==> config.mk <==
export PLATFORM = asap7
export DESIGN_NAME = dma_bus_arbiter
export DESIGN_NICKNAME = d
export VERILOG_FILES = /design/src/rtl/dma_bus_arbiter.sv
export SDC_FILE = /design/constraint.sdc
export NUM_CORES = 1
export LEC_CHECK = 0
export ABC_AREA = 1
export ABC_CLOCK_PERIOD_IN_PS = 380
export BUFFER_PORTS_ARGS = -buffer_cell BUFx2_ASAP7_75t_R
export CELL_PAD_IN_SITES_DETAIL_PLACEMENT = 0
export CELL_PAD_IN_SITES_GLOBAL_PLACEMENT = 1
export CORE_ASPECT_RATIO = 1.4
export CORE_UTILIZATION = 40
export CORNER = WC
export DETAILED_ROUTE_END_ITERATION = 7
export PLACE_DENSITY_LB_ADDON = 0.1
export SLEW_MARGIN = 30
export SYNTH_ARGS = -nofsm -noshare
export SYNTH_HDL_FRONTEND = slang
export SYNTH_SLANG_ARGS = --single-unit
==> constraint.sdc <==
# times in ps, capacitances in fF
create_clock -name clk -period 380 [get_ports clk]
set_clock_uncertainty 5 [all_clocks]
set_input_delay 19 -clock clk [delete_from_list [all_inputs] [get_ports clk]]
set_output_delay 19 -clock clk [all_outputs]
set_load 5 [all_outputs]
==> src/rtl/dma_bus_arbiter.sv <==
// dma_bus_arbiter
// Hands the shared data-memory bus between the MIPS MEM stage and the 8237
// DMA controller. A DMA hold request is only acknowledged once the CPU's
// in-flight memory access has drained. The pipeline stays frozen for the whole
// time the DMA owns the bus, and for a short idle turnaround after it lets go.
// Every output comes straight from a flop, so there is no combinational path
// from any input to any output.

module dma_bus_arbiter #(
    parameter int DRAIN_CYCLES = 1,
    parameter int TURNAROUND   = 1,
    parameter int CNT_W        = 16
) (
    input  logic             clk,
    input  logic             reset,
    input  logic             hrq,
    input  logic             mem_busy,
    input  logic             clr_count,
    output logic             hlda,
    output logic             pipe_stall,
    output logic             bus_sel,
    output logic [CNT_W-1:0] hold_count
);

    localparam logic [1:0] ST_IDLE    = 2'd0;
    localparam logic [1:0] ST_DRAIN   = 2'd1;
    localparam logic [1:0] ST_GRANT   = 2'd2;
    localparam logic [1:0] ST_RELEASE = 2'd3;

    localparam int DRN_W = (DRAIN_CYCLES > 1) ? $clog2(DRAIN_CYCLES) : 1;
    localparam int TRN_W = (TURNAROUND > 1) ? $clog2(TURNAROUND) : 1;

    localparam logic [DRN_W-1:0] DRAIN_LOAD = DRN_W'(DRAIN_CYCLES - 1);
    localparam logic [TRN_W-1:0] TURN_LOAD  = TRN_W'(TURNAROUND - 1);

    logic [1:0]       state, state_nxt;
    logic [DRN_W-1:0] drain_cnt, drain_nxt;
    logic [TRN_W-1:0] turn_cnt, turn_nxt;

    // Next-state and counter logic. mem_busy is only looked at while draining.
    always_comb begin
        state_nxt = state;
        drain_nxt = drain_cnt;
        turn_nxt  = turn_cnt;
        case (state)
            ST_IDLE: begin
                if (hrq) begin
                    state_nxt = ST_DRAIN;
                    drain_nxt = DRAIN_LOAD;
                end
            end
            ST_DRAIN: begin
                if (!hrq) begin
                    state_nxt = ST_IDLE;
                end else if (drain_cnt == '0 && !mem_busy) begin
                    state_nxt = ST_GRANT;
                end else if (drain_cnt != '0) begin
                    drain_nxt = drain_cnt - DRN_W'(1);
                end
            end
            ST_GRANT: begin
                if (!hrq) begin
                    state_nxt = ST_RELEASE;
                    turn_nxt  = TURN_LOAD;
                end
            end
            ST_RELEASE: begin
                if (turn_cnt == '0) begin
                    state_nxt = ST_IDLE;
                end else begin
                    turn_nxt = turn_cnt - TRN_W'(1);
                end
            end
            default: begin
                state_nxt = ST_IDLE;
            end
        endcase
    end

    // State, counters and outputs. Outputs are decoded from the next state so
    // that they line up with the state register without an extra cycle of lag.
    always_ff @(posedge clk or posedge reset) begin
        if (reset) begin
            state      <= ST_IDLE;
            drain_cnt  <= '0;
            turn_cnt   <= '0;
            hlda       <= 1'b0;
            bus_sel    <= 1'b0;
            pipe_stall <= 1'b0;
        end else begin
            state      <= state_nxt;
            drain_cnt  <= drain_nxt;
            turn_cnt   <= turn_nxt;
            hlda       <= (state_nxt == ST_GRANT);
            bus_sel    <= (state_nxt == ST_GRANT);
            pipe_stall <= (state_nxt != ST_IDLE);
        end
    end

    // Saturating count of GRANT cycles. A clear takes precedence over an increment.
    always_ff @(posedge clk or posedge reset) begin
        if (reset) begin
            hold_count <= '0;
        end else if (clr_count) begin
            hold_count <= '0;
        end else if (state == ST_GRANT && hold_count != {CNT_W{1'b1}}) begin
            hold_count <= hold_count + CNT_W'(1);
        end
    end

endmodule
==> asap7_excerpts/config.mk <==
# Excerpt of asap7/config.mk
# A value set with ?= is a default, which the design's own settings replace.
export DONT_USE_CELLS          = *x1p*_ASAP7* *xp*_ASAP7*
export DONT_USE_CELLS          += SDF* ICG*
export MIN_ROUTING_LAYER       ?= M2
export MIN_CLK_ROUTING_LAYER   ?= M4
export MAX_ROUTING_LAYER       ?= M7
==> asap7_excerpts/tech.lef <==
# Excerpt of asap7/lef/asap7_tech_1x_201209.lef
LAYER M2
  TYPE ROUTING ;
  DIRECTION HORIZONTAL ;
  WIDTH 0.018 ;
  PITCH 0.045 0.036 ;
END M2
LAYER M3
  TYPE ROUTING ;
  DIRECTION VERTICAL ;
  PITCH 0.036 ;
  WIDTH 0.018 ;
END M3
LAYER M4
  TYPE ROUTING ;
  DIRECTION HORIZONTAL ;
  PITCH 0.048 ;
  WIDTH 0.024 ;
END M4
LAYER M5
  TYPE ROUTING ;
  DIRECTION VERTICAL ;
  PITCH 0.048 ;
  WIDTH 0.024 ;
END M5
LAYER M6
  TYPE ROUTING ;
  DIRECTION HORIZONTAL ;
  PITCH 0.064 ;
  WIDTH 0.032 ;
END M6
LAYER M7
  TYPE ROUTING ;
  DIRECTION VERTICAL ;
  PITCH 0.064 ;
  WIDTH 0.032 ;
  TYPE ROUTING ;
  DIRECTION VERTICAL ;
END M7
# Excerpt of asap7/lef/asap7sc7p5t_28_R_1x_220121a.lef
SITE asap7sc7p5t
  CLASS CORE ;
  SIZE 0.054 BY 0.270 ;
END asap7sc7p5t
==> asap7_excerpts/setRC.tcl <==
# Excerpt of asap7/setRC.tcl
# kohm/um and fF/um, for estimates until the routed wires are extracted.
set_layer_rc -layer M2 -resistance 4.62311E-02 -capacitance 1.84542E-01
set_layer_rc -layer M3 -resistance 3.63251E-02 -capacitance 1.53955E-01
set_layer_rc -layer M4 -resistance 2.03083E-02 -capacitance 1.89434E-01
set_layer_rc -layer M5 -resistance 1.93005E-02 -capacitance 1.71593E-01
set_layer_rc -layer M6 -resistance 1.18619E-02 -capacitance 1.76146E-01
set_layer_rc -layer M7 -resistance 1.25311E-02 -capacitance 1.47030E-01
set_wire_rc -signal -resistance 3.23151E-02 -capacitance 1.73323E-01
set_wire_rc -clock -resistance 5.13971E-02 -capacitance 1.44549E-01
==> asap7_excerpts/cells.lib <==
/* Parts of the Liberty data used for synthesis and timing (excerpt, values as in the source).
   Cells: for some kinds of gate, the type with the most total area after synthesis of the first
   run. It also covers part of the worst setup path after layout of the first run. Some of that
   path's arcs have their delay table, with only the index points near the path's slews and loads.
   Where several tables fit an arc's edges, the slowest sets its delay; tables that set no delay on
   this path are left out. Further tables are examples, with their first few index points only.
   Units and nominal conditions, the same in each file, are given once. Everything else is left out.
   */
/* asap7/lib/NLDM/asap7sc7p5t_AO_RVT_SS_nldm_211120.lib.gz */
library (asap7sc7p5t_AO_RVT_SS_nldm_211120) {
  delay_model : table_lookup;
  capacitive_load_unit (1,ff);
  leakage_power_unit : "1pW";
  time_unit : "1ps";
  voltage_unit : "1V";
  input_threshold_pct_fall : 50;
  input_threshold_pct_rise : 50;
  nom_temperature : 100;
  nom_voltage : 0.63;
  output_threshold_pct_fall : 50;
  output_threshold_pct_rise : 50;
  slew_lower_threshold_pct_fall : 10;
  slew_lower_threshold_pct_rise : 10;
  slew_upper_threshold_pct_fall : 90;
  slew_upper_threshold_pct_rise : 90;
  operating_conditions (PVT_0P63V_100C) {
    process : 1;
    temperature : 100;
    voltage : 0.63;
  }
  lu_table_template (delay_template_7x7_x1) {
    variable_1 : input_net_transition;
    variable_2 : total_output_net_capacitance;
  }
  cell (AOI21x1_ASAP7_75t_R) {
    area : 0.11664;
    pin (Y) {
      direction : output;
      function : "(!A1 * !B) + (!A2 * !B)";
      timing () {
        related_pin : "A2";
        timing_sense : negative_unate;
        timing_type : combinational;
        cell_rise (delay_template_7x7_x1) {
          index_1 ("10, 20, 40");
          index_2 ("1.44, 2.88");
          values ( \
            "20.8773, 30.0598", \
            "23.4439, 32.6812", \
            "28.1972, 37.7186" \
          );
        }
      }
    }
    pin (A1) {
      direction : input;
      capacitance : 1.02945;
    }
    pin (A2) {
      direction : input;
      capacitance : 0.885352;
    }
    pin (B) {
      direction : input;
      capacitance : 1.06635;
    }
  }
}
/* asap7/lib/NLDM/asap7sc7p5t_INVBUF_RVT_SS_nldm_220122.lib.gz */
library (asap7sc7p5t_INVBUF_RVT_SS_nldm_211120) {
  lu_table_template (delay_template_7x7_x1) {
    variable_1 : input_net_transition;
    variable_2 : total_output_net_capacitance;
  }
  cell (BUFx6f_ASAP7_75t_R) {
    area : 0.1458;
    pin (Y) {
      direction : output;
      function : "A";
      timing () {
        related_pin : "A";
        timing_sense : positive_unate;
        timing_type : combinational;
        cell_rise (delay_template_7x7_x1) {
          index_1 ("40, 80");
          index_2 ("11.52, 23.04");
          values ( \
            "43.1712, 55.8653", \
            "52.7456, 65.4894" \
          );
        }
      }
    }
    pin (A) {
      direction : input;
      capacitance : 1.11924;
    }
  }
}
/* asap7/lib/NLDM/asap7sc7p5t_OA_RVT_SS_nldm_211120.lib.gz */
library (asap7sc7p5t_OA_RVT_SS_nldm_211120) {
  lu_table_template (delay_template_7x7_x1) {
    variable_1 : input_net_transition;
    variable_2 : total_output_net_capacitance;
  }
  cell (OAI21x1_ASAP7_75t_R) {
    area : 0.11664;
    leakage_power () {
      value : 1909.21;
    }
    pin (Y) {
      direction : output;
      function : "(!A1 * !A2) + (!B)";
      timing () {
        related_pin : "B";
        timing_sense : negative_unate;
        timing_type : combinational;
        when : "(!A1 * A2)";
        cell_rise (delay_template_7x7_x1) {
          index_1 ("20, 40");
          index_2 ("0.72, 1.44");
          values ( \
            "13.127, 16.0985", \
            "17.3281, 21.4782" \
          );
        }
      }
    }
    pin (A1) {
      direction : input;
      capacitance : 1.02824;
    }
    pin (A2) {
      direction : input;
      capacitance : 0.874367;
    }
    pin (B) {
      direction : input;
      capacitance : 1.16756;
    }
  }
}
/* asap7/lib/NLDM/asap7sc7p5t_SEQ_RVT_SS_nldm_220123.lib */
library (asap7sc7p5t_SEQ_RVT_SS_nldm_220123) {
  lu_table_template (delay_template_7x7) {
    variable_1 : input_net_transition;
    variable_2 : total_output_net_capacitance;
  }
  power_lut_template (passive_power_template_7x1) {
    variable_1 : input_transition_time;
  }
  cell (DFFASRHQNx1_ASAP7_75t_R) {
    area : 0.37908;
    leakage_power () {
      value : 4004.39;
    }
    pin (QN) {
      direction : output;
      function : "IQN";
      timing () {
        related_pin : "CLK";
        timing_sense : non_unate;
        timing_type : rising_edge;
        cell_fall (delay_template_7x7) {
          index_1 ("40, 80");
          index_2 ("0.72, 1.44, 2.88, 5.76");
          values ( \
            "92.7843, 102.134, 116.347, 136.878", \
            "103.8, 113.186, 127.4, 147.952" \
          );
        }
      }
    }
    pin (CLK) {
      direction : input;
      capacitance : 0.433982;
      internal_power () {
        when : "(!D * !RESETN * !SETN * !QN)";
        rise_power (passive_power_template_7x1) {
          index_1 ("5, 10");
          values ( \
            "0.212268, 0.210696" \
          );
        }
      }
    }
    pin (D) {
      direction : input;
      capacitance : 0.527811;
    }
    pin (RESETN) {
      direction : input;
      capacitance : 0.704025;
    }
    pin (SETN) {
      direction : input;
      capacitance : 1.02641;
    }
    ff (IQN,IQNN) {
      clear : "!SETN";
      clocked_on : "CLK";
      next_state : "!D";
      preset : "!RESETN";
    }
  }
}
/* asap7/lib/NLDM/asap7sc7p5t_SIMPLE_RVT_SS_nldm_211120.lib.gz */
library (asap7sc7p5t_SIMPLE_RVT_SS_nldm_211120) {
  lu_table_template (delay_template_7x7_x1) {
    variable_1 : input_net_transition;
    variable_2 : total_output_net_capacitance;
  }
  cell (NAND2x1_ASAP7_75t_R) {
    area : 0.08748;
    leakage_power () {
      value : 1019.9;
    }
    pin (Y) {
      direction : output;
      function : "(!A) + (!B)";
    }
    pin (A) {
      direction : input;
      capacitance : 0.924899;
    }
    pin (B) {
      direction : input;
      capacitance : 0.924444;
    }
  }
  cell (NAND2x2_ASAP7_75t_R) {
    area : 0.1458;
    pin (Y) {
      direction : output;
      function : "(!A) + (!B)";
      timing () {
        related_pin : "A";
        timing_sense : negative_unate;
        timing_type : combinational;
        cell_fall (delay_template_7x7_x1) {
          index_1 ("20, 40");
          index_2 ("1.44, 2.88");
          values ( \
            "14.4931, 17.9546", \
            "18.0877, 22.2711" \
          );
        }
      }
      timing () {
        related_pin : "B";
        timing_sense : negative_unate;
        timing_type : combinational;
        cell_fall (delay_template_7x7_x1) {
          index_1 ("40, 80");
          index_2 ("1.44, 2.88");
          values ( \
            "17.7914, 22.8616", \
            "22.7876, 29.7979" \
          );
        }
      }
    }
    pin (A) {
      direction : input;
      capacitance : 1.79122;
    }
    pin (B) {
      direction : input;
      capacitance : 1.91095;
    }
  }
  cell (NOR2x1_ASAP7_75t_R) {
    area : 0.08748;
    leakage_power () {
      value : 1352.53;
    }
    pin (Y) {
      direction : output;
      function : "(!A * !B)";
      timing () {
        related_pin : "A";
        timing_sense : negative_unate;
        timing_type : combinational;
        cell_rise (delay_template_7x7_x1) {
          index_1 ("40, 80");
          index_2 ("1.44, 2.88");
          values ( \
            "27.9085, 37.6717", \
            "33.9783, 45.6601" \
          );
        }
      }
    }
    pin (A) {
      direction : input;
      capacitance : 0.940205;
    }
    pin (B) {
      direction : input;
      capacitance : 0.955654;
    }
  }
}
## The excerpt's cells in the synthesized netlist of the first run

Instances and area:

| library cell | number | area (um^2) |
|---|---|---|
| DFFASRHQNx1 | 20 | 7.582 |
| NAND2x1 | 29 | 2.537 |
| NOR2x1 | 26 | 2.274 |
| OAI21x1 | 17 | 1.983 |
| AOI21x1 | 11 | 1.283 |
| NAND2x2 | 5 | 0.729 |
| other types (16) | 56 | 4.418 |
| all cells | 164 | 20.806 |

## Cell delays on the worst setup path of the routed design of the first run

Loads are pin plus wire capacitance. Wire resistance can move a delay away from a plain table lookup.

| launch | value |
|---|---|
| path type | flip-flop to flip-flop |
| clock arrival at the launching flip-flop | 69.7 ps |

Arc by arc:

| library cell | timing arc | transitions | input wire delay (ps) | slew at the input (ps) | fanout | load capacitance (fF) | cell delay (ps) | output arrival (ps) |
|---|---|---|---|---|---|---|---|---|
| DFFASRHQNx1 | CLK -> QN | rise -> fall | 0.0 | 55.5 | 3 | 2.70 | 118.7 | 188.4 |
| NOR2x1 | A -> Y | fall -> rise | 0.3 | 58.7 | 2 | 2.64 | 39.5 | 228.1 |
| NAND2x2 | B -> Y | rise -> fall | 0.3 | 51.3 | 2 | 2.52 | 23.3 | 251.8 |
| NOR2x2 | A -> Y | fall -> rise | 0.2 | 26.0 | 3 | 3.32 | 25.6 | 277.6 |
| NAND2x2 | A -> Y | rise -> fall | 0.3 | 33.0 | 1 | 1.16 | 16.0 | 294.0 |
| AOI21x1 | A2 -> Y | fall -> rise | 0.1 | 19.7 | 3 | 2.68 | 31.3 | 325.4 |
| BUFx6f | A -> Y | rise -> rise | 0.2 | 56.1 | 12 | 14.44 | 49.2 | 374.8 |
| NAND2x1 | B -> Y | rise -> fall | 2.7 | 43.8 | 1 | 1.31 | 22.3 | 399.8 |
| OAI21x1 | B -> Y | fall -> rise | 0.1 | 24.6 | 1 | 0.65 | 13.8 | 413.7 |

| end of the path | value |
|---|---|
| data arrival time | 413.7 ps |
| required time | 421.4 ps |
| slack | 7.6 ps |

==> results of run 1 <==
flip-flops by register name (all words and copies together) (netlist names):
register and cells:
bus_sel 1, hold_count 16, pipe_stall 1, state 2
final cells by class:
class | count | area share (%)
Sequential cell | 20 | 27.1
Tie cell | 20 | 3.13
Multi-Input combinational cell | 110 | 40.7
Clock buffer | 3 | 0.782
Clock inverter | 1 | 0.261
Tap cell | 62 | 6.47
Inverter | 29 | 4.69
Timing Repair Buffer | 62 | 16.8
critical path, delay by kind of cell (launching register included):
kind                   cells  cell delay (ps)
AOI/OAI and AO/OA          2               45
buffers and inverters      1               49
DFF                        1              119
and+or+nand+nor            5              127
through the flow:
step,hold WS [ps],std cells
2_1_floorplan,34.4,183
3_3_place_gp,47.7,290
3_5_place_dp,49.3,290
4_1_cts,5.95,304
5_1_grt,7.07,307
6_report,7.11,307
cells by family after synthesis:
kind of cell | share of synthesized area [%]
AOI/OAI and AO/OA | 20.0
DFF | 36.4
buffers and inverters | 8.62
and+or+nand+nor | 32.4
xor gates and xnor gates | 2.31
other | 0.210
cells in the final DEF, fill, tap and decap left out, drive strengths merged:
master     synthesis  layout
NAND2             34      34
INV               29      30
OAI21             17      17
AND3               1       1
AO21               5       5
XOR2               3       3
AO31               1       1
NAND3              1       1
OA211              1       1
AND2               5       5
NOR2              29      29
OR3                1       1
BUF                4      65
OA21               1       1
TIEHI              1      20
DFFASRHQN         20      20
AOI21             11      11
what timing repair did:
| action | in CTS | in global routing |
|---|---|---|
| setup buffers | 1 | 3 |
| gates cloned | 0 | 0 |
| pin swaps | 0 | 4 |
| endpoints found under the setup margin | 1 | 11 |
| hold buffers | 9 | 0 |
| endpoints found under the hold margin | 15 | 0 |
| gates resized for setup | 0 | 2 |
metal layers:
metal	wire length, µm	GRT usage [%]	part of all wire [%]	vias to the layer above
M1	-	-	-	640
M2	139	11.8	34	801
M3	229	14.8	57	42
M4	16	1.59	4.0	17
M5	17	2.67	4.2	0
M6	0	0	0	0
M7	0	0	0	-
power groups by stage:
stage          logic [µW]  registers, µW  clock network [µW]
2_1_floorplan        45.1           46.0                   0
3_3_place_gp         59.0           45.7                   0
3_5_place_dp         59.6           45.8                   0
4_1_cts              62.8           44.5                24.4
5_1_grt              65.5           45.0                25.5
6_report             62.5           44.5                23.6
path summary, 6_finish.rpt:
path | start | to | slack, ps | cells past startpoint
hold reg to reg | hold_count[6] | hold_count[6] | 108 | 2
max in group asynchronous | reset | hold_count[5] | 236 | 5
setup reg to reg | hold_count[5] | hold_count[10] | 8 | 8
min in group clk | clr_count | hold_count[6] | 14 | 4
hold / removal | reset | hold_count[9] | 7 | 4
setup / recovery | hold_count[5] | hold_count[10] | 8 | 8
==> reports/results.tsv, run 1 <==
stage	metric	value	unit
status	outcome	finished, final reports clean	
global_route	Tot GR Track Use	6.41	%
finish	Synth-to-Final Area Change	34.4	%
setup_path	crit path cell chain	NOR2x1 > NAND2x2 > NOR2x2 > NAND2x2 > AOI21x1 > BUFx6f > NAND2x1 > OAI21x1	
clock_network	CTS root buffer	BUFx2	
power_and_ir_drop	Clock Power Share	18.1	%
die	die width	8.10	µm
setup_path	CP max stage delay	119	ps
drt	drt first pass iters	3	
synthesis	largest cells by area after synthesis	DFFASRHQNx1, NAND2x1, NOR2x1	
timing	Sum Neg Setup Slack	0	ps
setup_path	Worst Setup End Kind	register	
power_and_ir_drop	Sw Ratio	45.5	%
power_and_ir_drop	internal power	70.9	µW
die	core area	50.6	µm²
placement	port buffer count	23	
finish	NumNets Final	251	
power_and_ir_drop	maximum vdd drop	0.00136	V
clock_network	CTS tree	done	
setup_path	most frequent cell on the critical path	NAND2x2	
timing	Max transition margin	64.3	%
placement	GPL Wtd Cong	0.503	
drt	WL per Instance	1.31	µm
clock_network	clock latency on the worst-skew pair	73	ps
synthesis	Post-Syn Area	20.8	µm²
finish	n_diodes	0	
synthesis	Synth area leader	DFFASRHQNx1	
synthesis	Synth Flop Type	DFFASRHQNx1	
synthesis	flops & latches, synth	20	
finish	fraction of layout cells with a size suffix above 1	35.5	%
power_and_ir_drop	Comb pwr share	47.9	%
die	I/O pins	24	
clock_network	CTS buffer count	3	
synthesis	share of the yosys chip area belonging to registers	36.4	%
clock_network	CTS H-Tree Depth	1	
timing	final setup fails	0	
timing	Final Hold Viols	0	
drt	vias per cell	4.89	
placement	Placed Area	26.7	µm²
finish	sequential cell area	7.58	µm²
global_route	vias in the first global route	1600	
finish	Core Util, Final	55.2	%
timing	fin crit period	372	ps
power_and_ir_drop	Pwr Density	4670	nW/µm²
drt	DR vias	1500	
finish	area of the multi-input gates	11.4	µm²
synthesis	Yosys warnings	1	
setup_path	Critical Path Fanout Max	12	
synthesis	Mapped Avg Cell Area	0.127	µm²
power_and_ir_drop	post-layout power	131	µW
die	die area	85.3	µm²
power_and_ir_drop	sequential power share	34.1	%
clock_network	clock sink total	20	
drt	drt drc	0	
placement	worst slack at placement	6.72	ps
setup_path	slowest library cell on the worst path	DFFASRHQNx1	
power_and_ir_drop	P_sw	59.4	µW
hold_path	Hold WC Path Type	input port to asynchronous set/reset pin	
timing	fmax	2.69	GHz
finish	post-route cell area	28.0	µm²
placement	HPWL after detailed placement	336	µm
run	Max Cap Viol	0	
drt	post-route ant nets	0	
clock_network	Clock Path Buffers	2	
synthesis	fraction of registers with async set/reset	100	%
global_route	largest net degree at the start of global routing	14	
timing	worst setup margin	7.64	ps
clock_network	register clock-pin slew on the reported worst setup and hold paths	61	ps
drt	final WL	403	µm
timing	final period utilization	98.0	%
setup_path	Critical Path Source Type	register	
power_and_ir_drop	Lkg Pwr	0.308	µW
synthesis	post-synthesis cell type count	22	
synthesis	most frequent cell after synthesis	NAND2x1	
global_route	Overflow after GRT	0	
setup_path	Worst EP required	421	ps
synthesis	Post-Syn Instances	164	
synthesis	Synth top cells by count	NAND2x1, INVx1, NOR2x1, DFFASRHQNx1, OAI21x1	
setup_path	Critical Path AT	414	ps
setup_path	Setup CP Type	register to register	
timing	RSZ-0062 raised after global routing	true	
finish	Fillers	306	
timing	Slew Viols, Final	0	
drt	initial drt markers	45	
die	Starting Density	41.1	%
die	row count	31	
synthesis	share of the synthesized area in the top cell type	36.4	%
die	die height	10.5	µm
global_route	global-route wire length before repair	685	µm
timing	worst slew pin tran	114	ps
No activity file was read; power rests on OpenSTA's default activity.
==> run 2, diff against run 1 <==
--- a/config.mk
+++ b/config.mk
@@ -14,6 +14,7 @@
 export CORE_UTILIZATION = 40
 export CORNER = WC
 export DETAILED_ROUTE_END_ITERATION = 7
+export GPL_TIMING_DRIVEN = 0
 export PLACE_DENSITY_LB_ADDON = 0.1
 export SLEW_MARGIN = 30
 export SYNTH_ARGS = -nofsm -noshare
==> reports/results.tsv, run 2 (synthesized netlist as in run 1, its figures left out) <==
stage	metric	value	unit	change
clock_network	clock latency on the worst-skew pair	71	ps	was 73 ps
drt	vias per cell	5.11		was 4.89
die	die area	85.3	µm²	unchanged
setup_path	Worst EP required	418	ps	was 421 ps
timing	final setup fails	4		was 0
clock_network	CTS tree	done		unchanged
timing	Final Hold Viols	0		unchanged
hold_path	min-delay src	clr_count		
setup_path	Worst Setup End Kind	register		unchanged
placement	Placed Area	25.1	µm²	was 26.7 µm²
finish	Reg with most FFs	hold_count		unchanged
die	core area	50.6	µm²	unchanged
setup_path	Critical Path Fanout Max	5		was 12
clock_network	CTS buffer count	3		unchanged
clock_network	clock sink total	20		unchanged
finish	commonest cells after routing, fill and taps aside	BUFx2, NAND2x1, INVx1, NOR2x1		unchanged
setup_path	Setup CP Type	register to register		unchanged
finish	commonest non-fill, non-tap cell in the layout	BUFx2		unchanged
global_route	M3 Use GR	17.3	%	was 14.8%
setup_path	Reg2Reg Depth	9		was 8
timing	Max transition margin	56.4	%	was 64.3%
timing	worst setup margin	-1.70	ps	was 7.64 ps
timing	RSZ-0062 raised after global routing	true		unchanged
global_route	busiest grt layer	M3		unchanged
power_and_ir_drop	maximum vdd drop	0.00125	V	was 0.00136 V
finish	flip-flop count of the largest register after layout	16		unchanged
status	failing checks	negative setup slack		
clock_network	Clock Path Buffers	2		unchanged
timing	worst slew pin tran	140	ps	was 114 ps
setup_path	beginning of the worst register-to-register path	hold_count[14]		was hold_count[5]
global_route	GR Util M2	12.6	%	was 11.8%
timing	minimum hold slack	8.47	ps	was 7.11 ps
drt	WL per Instance	1.42	µm	was 1.31 µm
global_route	Overflow after GRT	0		unchanged
hold_path	WHS Path Cells	4		
setup_path	Bufs and invs on worst path	2		was 1
setup_path	crit path cell chain	NOR2x1 > NAND2x1 > NOR2x1 > NAND2x2 > AOI21x1 > BUFx3 > BUFx6f > NAND2x1 > OAI21x1		was NOR2x1 > NAND2x2 > NOR2x2 > NAND2x2 > AOI21x1 > BUFx6f > NAND2x1 > OAI21x1
die	die width	8.10	µm	unchanged
finish	Synth-to-Final Area Change	39.0	%	was 34.4%
global_route	largest net degree at the start of global routing	21		was 14
timing	fmax	2.62	GHz	was 2.69 GHz
clock_network	CTS root buffer	BUFx2		unchanged
die	I/O pins	24		unchanged
global_route	global-route wire length before repair	762	µm	was 685 µm
clock_network	register clock-pin slew on the reported worst setup and hold paths	57	ps	was 61 ps
die	die height	10.5	µm	unchanged
global_route	M4 Resource Use GR	1.74	%	was 1.59%
placement	HPWL after detailed placement	318	µm	was 336 µm
setup_path	Top delay family on crit path	simple AND/OR/NAND/NOR gates		unchanged
status	outcome	complete, but fails checks		was finished, final reports clean
finish	Fillers	301		was 306
power_and_ir_drop	Pwr Density	4890	nW/µm²	was 4670 nW/µm²
drt	DR vias	1611		was 1500
setup_path	Critical Path Source Type	register		unchanged
global_route	Tot GR Track Use	7.04	%	was 6.41%
timing	final period utilization	100	%	was 98.0%
die	Starting Density	41.1	%	unchanged
setup_path	Critical Path AT	420	ps	was 414 ps
placement	port buffer count	22		was 23
finish	NumNets Final	259		was 251
drt	initial drt markers	14		was 45
setup_path	CP max stage delay	118	ps	was 119 ps
setup_path	worst reg2reg path endpoint	hold_count[9]		was hold_count[10]
drt	final WL	447	µm	was 403 µm
finish	fraction of layout cells with a size suffix above 1	38.7	%	was 35.5%
finish	Top Registers	hold_count: 16 flops, state: 2 flops		unchanged
timing	fin crit period	382	ps	was 372 ps
drt	drt first pass iters	2		was 3
hold_path	Hold WC Path Type	input port to register		was input port to asynchronous set/reset pin
drt	post-route ant nets	0		unchanged
global_route	vias in the first global route	1690		was 1600
drt	drt drc	0		unchanged
die	row count	31		unchanged
placement	GPL Wtd Cong	0.505		was 0.503
finish	n_diodes	0		unchanged
finish	post-route cell area	28.9	µm²	was 28.0 µm²
run	Max Cap Viol	0		unchanged
setup_path	Reg2Reg Setup Slack	-2	ps	was 8 ps
timing	Slew Viols, Final	0		unchanged
hold_path	Hold EP	hold_count[1]		
clock_network	CTS H-Tree Depth	1		unchanged
setup_path	slowest library cell on the worst path	DFFASRHQNx1		unchanged
power_and_ir_drop	Lkg Pwr	0.333	µW	was 0.308 µW
## run 2: cell type report
cell class                      instances  area, µm²  share of cell area [%]
Multi-Input combinational cell        110       11.5                    39.8
Tie cell                               20      0.875                    3.03
Inverter                               29       1.33                    4.59
Timing Repair Buffer                   67       5.21                    18.0
Clock buffer                            4      0.394                    1.36
Buffer                                  3      0.219                   0.756
Tap cell                               62       1.81                    6.25
Sequential cell                        20       7.58                    26.2
## run 2: worst max path at each step
stage | endpoint | depth (start not counted) | slack [ps] | startpoint
6_report | hold_count[9] | 9 | -2 | hold_count[14]
5_1_grt | hold_count[0] | 8 | -14 | hold_count[11]
4_1_cts | hold_count[9] | 9 | -3 | hold_count[14]
3_5_place_dp | hold_count[3] | 7 | -92 | hold_count[3]
3_3_place_gp | hold_count[3] | 7 | -86 | hold_count[3]
2_1_floorplan | hold_count[4] | 7 | -46 | hold_count[3]
## run 2: power breakdown
| group | switching, µW | internal, µW |
|---|---|---|
| sequential | 4.63 | 39.8 |
| clock | 15.7 | 13.3 |
| combinational | 40.6 | 27.0 |
| total | 60.9 | 80.1 |
## run 2: worst reg2reg max path: cells and delay by family, from the launching register on
family,cells,stage delay (ps)
AOI/OAI and AO/OA,2,39
buffers and inverters,2,70
DFF,1,118
and+or+nand+nor,5,121
## run 2: routing by layer
layer	wire length (µm)	up-vias	part of all wire, %
M1	-	656	-
M2	153	881	34
M3	258	55	58
M4	22	19	4.9
M5	13	0	2.9
M6	0	0	0
M7	0	-	0
## run 2: through the flow
step | cells | setup TNS (ps) | worst slack (ps) | util, % | total power (µW)
2_1_floorplan | 183 | -497 | -45.7 | - | 91.1
3_3_place_gp | 267 | -1088 | -85.9 | 49.5 | 101
3_5_place_dp | 267 | -1158 | -92.3 | 49.5 | 102
4_1_cts | 308 | -8.77 | -3.20 | 56.2 | 143
5_1_grt | 315 | -110 | -13.6 | 57.1 | 147
6_report | 315 | -3.99 | -1.70 | 57.1 | 141
## run 2: what timing repair did
item / in CTS / in global routing
resized for setup: 3 / 3
cloned: 1 / 0
hold endpoints to repair: 25 / 0
hold buffers: 8 / 0
endpoints found under the setup margin: 15 / 12
setup buffers: 28 / 8
pin swaps: 9 / 6
==> run 3, diff against run 2 <==
--- a/config.mk
+++ b/config.mk
@@ -7,13 +7,13 @@
 export LEC_CHECK = 0
 export ABC_AREA = 1
 export ABC_CLOCK_PERIOD_IN_PS = 380
-export BUFFER_PORTS_ARGS = -buffer_cell BUFx2_ASAP7_75t_R
 export CELL_PAD_IN_SITES_DETAIL_PLACEMENT = 0
 export CELL_PAD_IN_SITES_GLOBAL_PLACEMENT = 1
 export CORE_ASPECT_RATIO = 1.4
-export CORE_UTILIZATION = 40
+export CORE_UTILIZATION = 44
 export CORNER = WC
 export DETAILED_ROUTE_END_ITERATION = 7
+export DONT_BUFFER_PORTS = 1
 export GPL_TIMING_DRIVEN = 0
 export PLACE_DENSITY_LB_ADDON = 0.1
 export SLEW_MARGIN = 30
==> reports/results.tsv, run 3 (synthesized netlist as in run 1, its figures left out) <==
stage	metric	value	unit	change
status	outcome	complete, but fails checks		unchanged
status	failing checks	negative setup slack		unchanged
drt	DR vias	1536		was 1611
power_and_ir_drop	maximum vdd drop	0.00261	V	was 0.00125 V
finish	flip-flop count of the largest register after layout	16		unchanged
die	die width	7.81	µm	was 8.10 µm
finish	NumNets Final	237		was 259
setup_path	most frequent cell on the critical path	NAND2x2		
timing	fmax	2.58	GHz	was 2.62 GHz
timing	Sum Neg Setup Slack	-28.1	ps	was -3.99 ps
setup_path	Critical Path Fanout Max	5		unchanged
clock_network	clock sink total	20		unchanged
clock_network	register clock-pin slew on the reported worst setup and hold paths	56	ps	was 57 ps
drt	drt drc	0		unchanged
setup_path	slowest library cell on the worst path	DFFASRHQNx1		unchanged
setup_path	Setup CP Type	register to register		unchanged
power_and_ir_drop	sequential power share	31.2	%	was 31.5%
global_route	global-route wire length before repair	675	µm	was 762 µm
finish	Synth-to-Final Area Change	31.4	%	was 39.0%
finish	Reg with most FFs	hold_count		unchanged
clock_network	CTS root buffer	BUFx2		unchanged
power_and_ir_drop	P_sw	60.2	µW	was 60.9 µW
timing	final period utilization	102	%	was 100%
drt	wire length on M4	24	µm	was 22 µm
timing	Max transition margin	56.5	%	was 56.4%
timing	worst slew pin tran	139	ps	was 140 ps
power_and_ir_drop	Sw Ratio	42.5	%	was 43.1%
die	I/O pins	24		unchanged
die	die height	10.1	µm	was 10.5 µm
clock_network	CTS buffer count	3		unchanged
finish	commonest non-fill, non-tap cell in the layout	BUFx2		unchanged
power_and_ir_drop	Clock Power Share	20.3	%	was 20.5%
finish	sequential cell area	7.58	µm²	unchanged
power_and_ir_drop	Comb pwr share	48.5	%	was 48.0%
die	core area	45.2	µm²	was 50.6 µm²
power_and_ir_drop	Pwr Density	5180	nW/µm²	was 4890 nW/µm²
global_route	Tot GR Track Use	6.83	%	was 7.04%
setup_path	Worst EP required	419	ps	was 418 ps
die	die area	79.2	µm²	was 85.3 µm²
die	row count	29		was 31
timing	RSZ-0062 raised after global routing	true		unchanged
placement	GPL Wtd Cong	0.522		was 0.505
setup_path	CP max stage delay	118	ps	about the same
global_route	Overflow after GRT	0		unchanged
finish	Top Registers	hold_count: 16 flops, state: 2 flops		unchanged
drt	WL M3	223	µm	was 258 µm
clock_network	CTS tree	done		unchanged
global_route	vias in the first global route	1558		was 1690
drt	post-route ant nets	0		unchanged
power_and_ir_drop	Lkg Pwr	0.296	µW	was 0.333 µW
drt	DRT M2 WL	144	µm	was 153 µm
die	Starting Density	46.0	%	was 41.1%
power_and_ir_drop	internal power	81.3	µW	was 80.1 µW
finish	fraction of layout cells with a size suffix above 1	33.3	%	was 38.7%
finish	Core Util, Final	60.4	%	was 57.1%
finish	area of the multi-input gates	11.5	µm²	unchanged
setup_path	crit path cell chain	NOR2x1 > NAND2x2 > NOR2x2 > NAND2x2 > AOI21x1 > BUFx12 > NAND2x2 > OAI21x1		was NOR2x1 > NAND2x1 > NOR2x1 > NAND2x2 > AOI21x1 > BUFx3 > BUFx6f > NAND2x1 > OAI21x1
timing	Final Hold Viols	0		unchanged
finish	Fillers	266		was 301
finish	commonest cells after routing, fill and taps aside	BUFx2, NAND2x1, INVx1, NOR2x1		unchanged
placement	HPWL after detailed placement	295	µm	was 318 µm
timing	fin crit period	388	ps	was 382 ps
drt	initial drt markers	30		was 14
drt	final WL	407	µm	was 447 µm
drt	drt first pass iters	3		was 2
setup_path	Critical Path Source Type	register		unchanged
clock_network	CTS H-Tree Depth	1		unchanged
drt	vias per cell	5.31		was 5.11
timing	final setup fails	6		was 4
placement	port buffer count	0		was 22
timing	worst setup margin	-7.99	ps	was -1.70 ps
clock_network	Clock Path Buffers	2		unchanged
global_route	largest net degree at the start of global routing	21		unchanged
run	Max Cap Viol	0		unchanged
drt	DR top layer	M5		unchanged
timing	Slew Viols, Final	0		unchanged
finish	n_diodes	0		unchanged
placement	worst slack at placement	-83.8	ps	was -92.3 ps
drt	WL per Instance	1.41	µm	was 1.42 µm
clock_network	clock latency on the worst-skew pair	70	ps	was 71 ps
hold_path	Hold WC Path Type	input port to register		unchanged
setup_path	Critical Path AT	427	ps	was 420 ps
setup_path	Worst Setup End Kind	register		unchanged
==> run 3: worst max-delay path: cells and delay by family, from the launching register on <==
| kind | cells | cell delay (ps) |
|---|---|---|
| AO/OA/AOI/OAI | 2 | 58 |
| buffers and inverters | 1 | 59 |
| flip-flops | 1 | 118 |
| AND/OR/NAND/NOR | 5 | 120 |
==> run 3: repair_timing <==
action,CTS,global route
resized for setup,3,1
endpoints found under the setup margin,16,14
hold buffers,10,0
setup buffers,27,6
gates cloned,1,0
pin swaps,11,5
endpoints found under the hold margin,26,0
==> run 3: layer usage <==
metal | track usage [%] | vias up
M1 | - | 612
M2 | 12.3 | 855
M3 | 16.3 | 52
M4 | 2.00 | 17
M5 | 2.11 | 0
M6 | 0 | 0
M7 | 0 | -
==> run 3: final cells by class <==
class	instances	share of cell area, %
Buffer	4	1.65
Tap cell	58	6.19
Tie cell	20	3.20
Inverter	29	4.91
Clock buffer	4	1.44
Timing Repair Buffer	44	12.8
Sequential cell	20	27.7
Multi-Input combinational cell	110	42.1
==> run 3: worst paths after layout <==
path / startpoint / to / slack (ps) / cells after the start
worst max-delay path: hold_count[5] / hold_count[14] / -8 / 8
worst min-delay path: hrq / pipe_stall / 4 / 4
worst max register to register: hold_count[5] / hold_count[14] / -8 / 8
worst min register to register: hold_count[6] / hold_count[6] / 109 / 2
max in group asynchronous: reset / hold_count[9] / 314 / 4
min in group asynchronous: reset / hold_count[11] / 13 / 4
==> run 3: metrics by stage <==
step	power, µW	instance area (µm²)	hold slack, ps	instances
2_1_floorplan	91.1	21.6	34.4	183
3_3_place_gp	95.4	23.3	36.1	241
3_5_place_dp	96.2	23.3	28.0	241
4_1_cts	139	26.8	0.217	283
5_1_grt	147	27.3	1.19	289
6_report	142	27.3	3.54	289
==> run 3: power by group through the flow <==
stage	logic [µW]	registers, µW	clock network, µW
2_1_floorplan	45.1	46.0	0
4_1_cts	64.7	44.5	29.4
3_5_place_dp	49.3	46.9	0
6_report	68.7	44.2	28.8
5_1_grt	71.6	44.5	30.5
3_3_place_gp	48.8	46.5	0
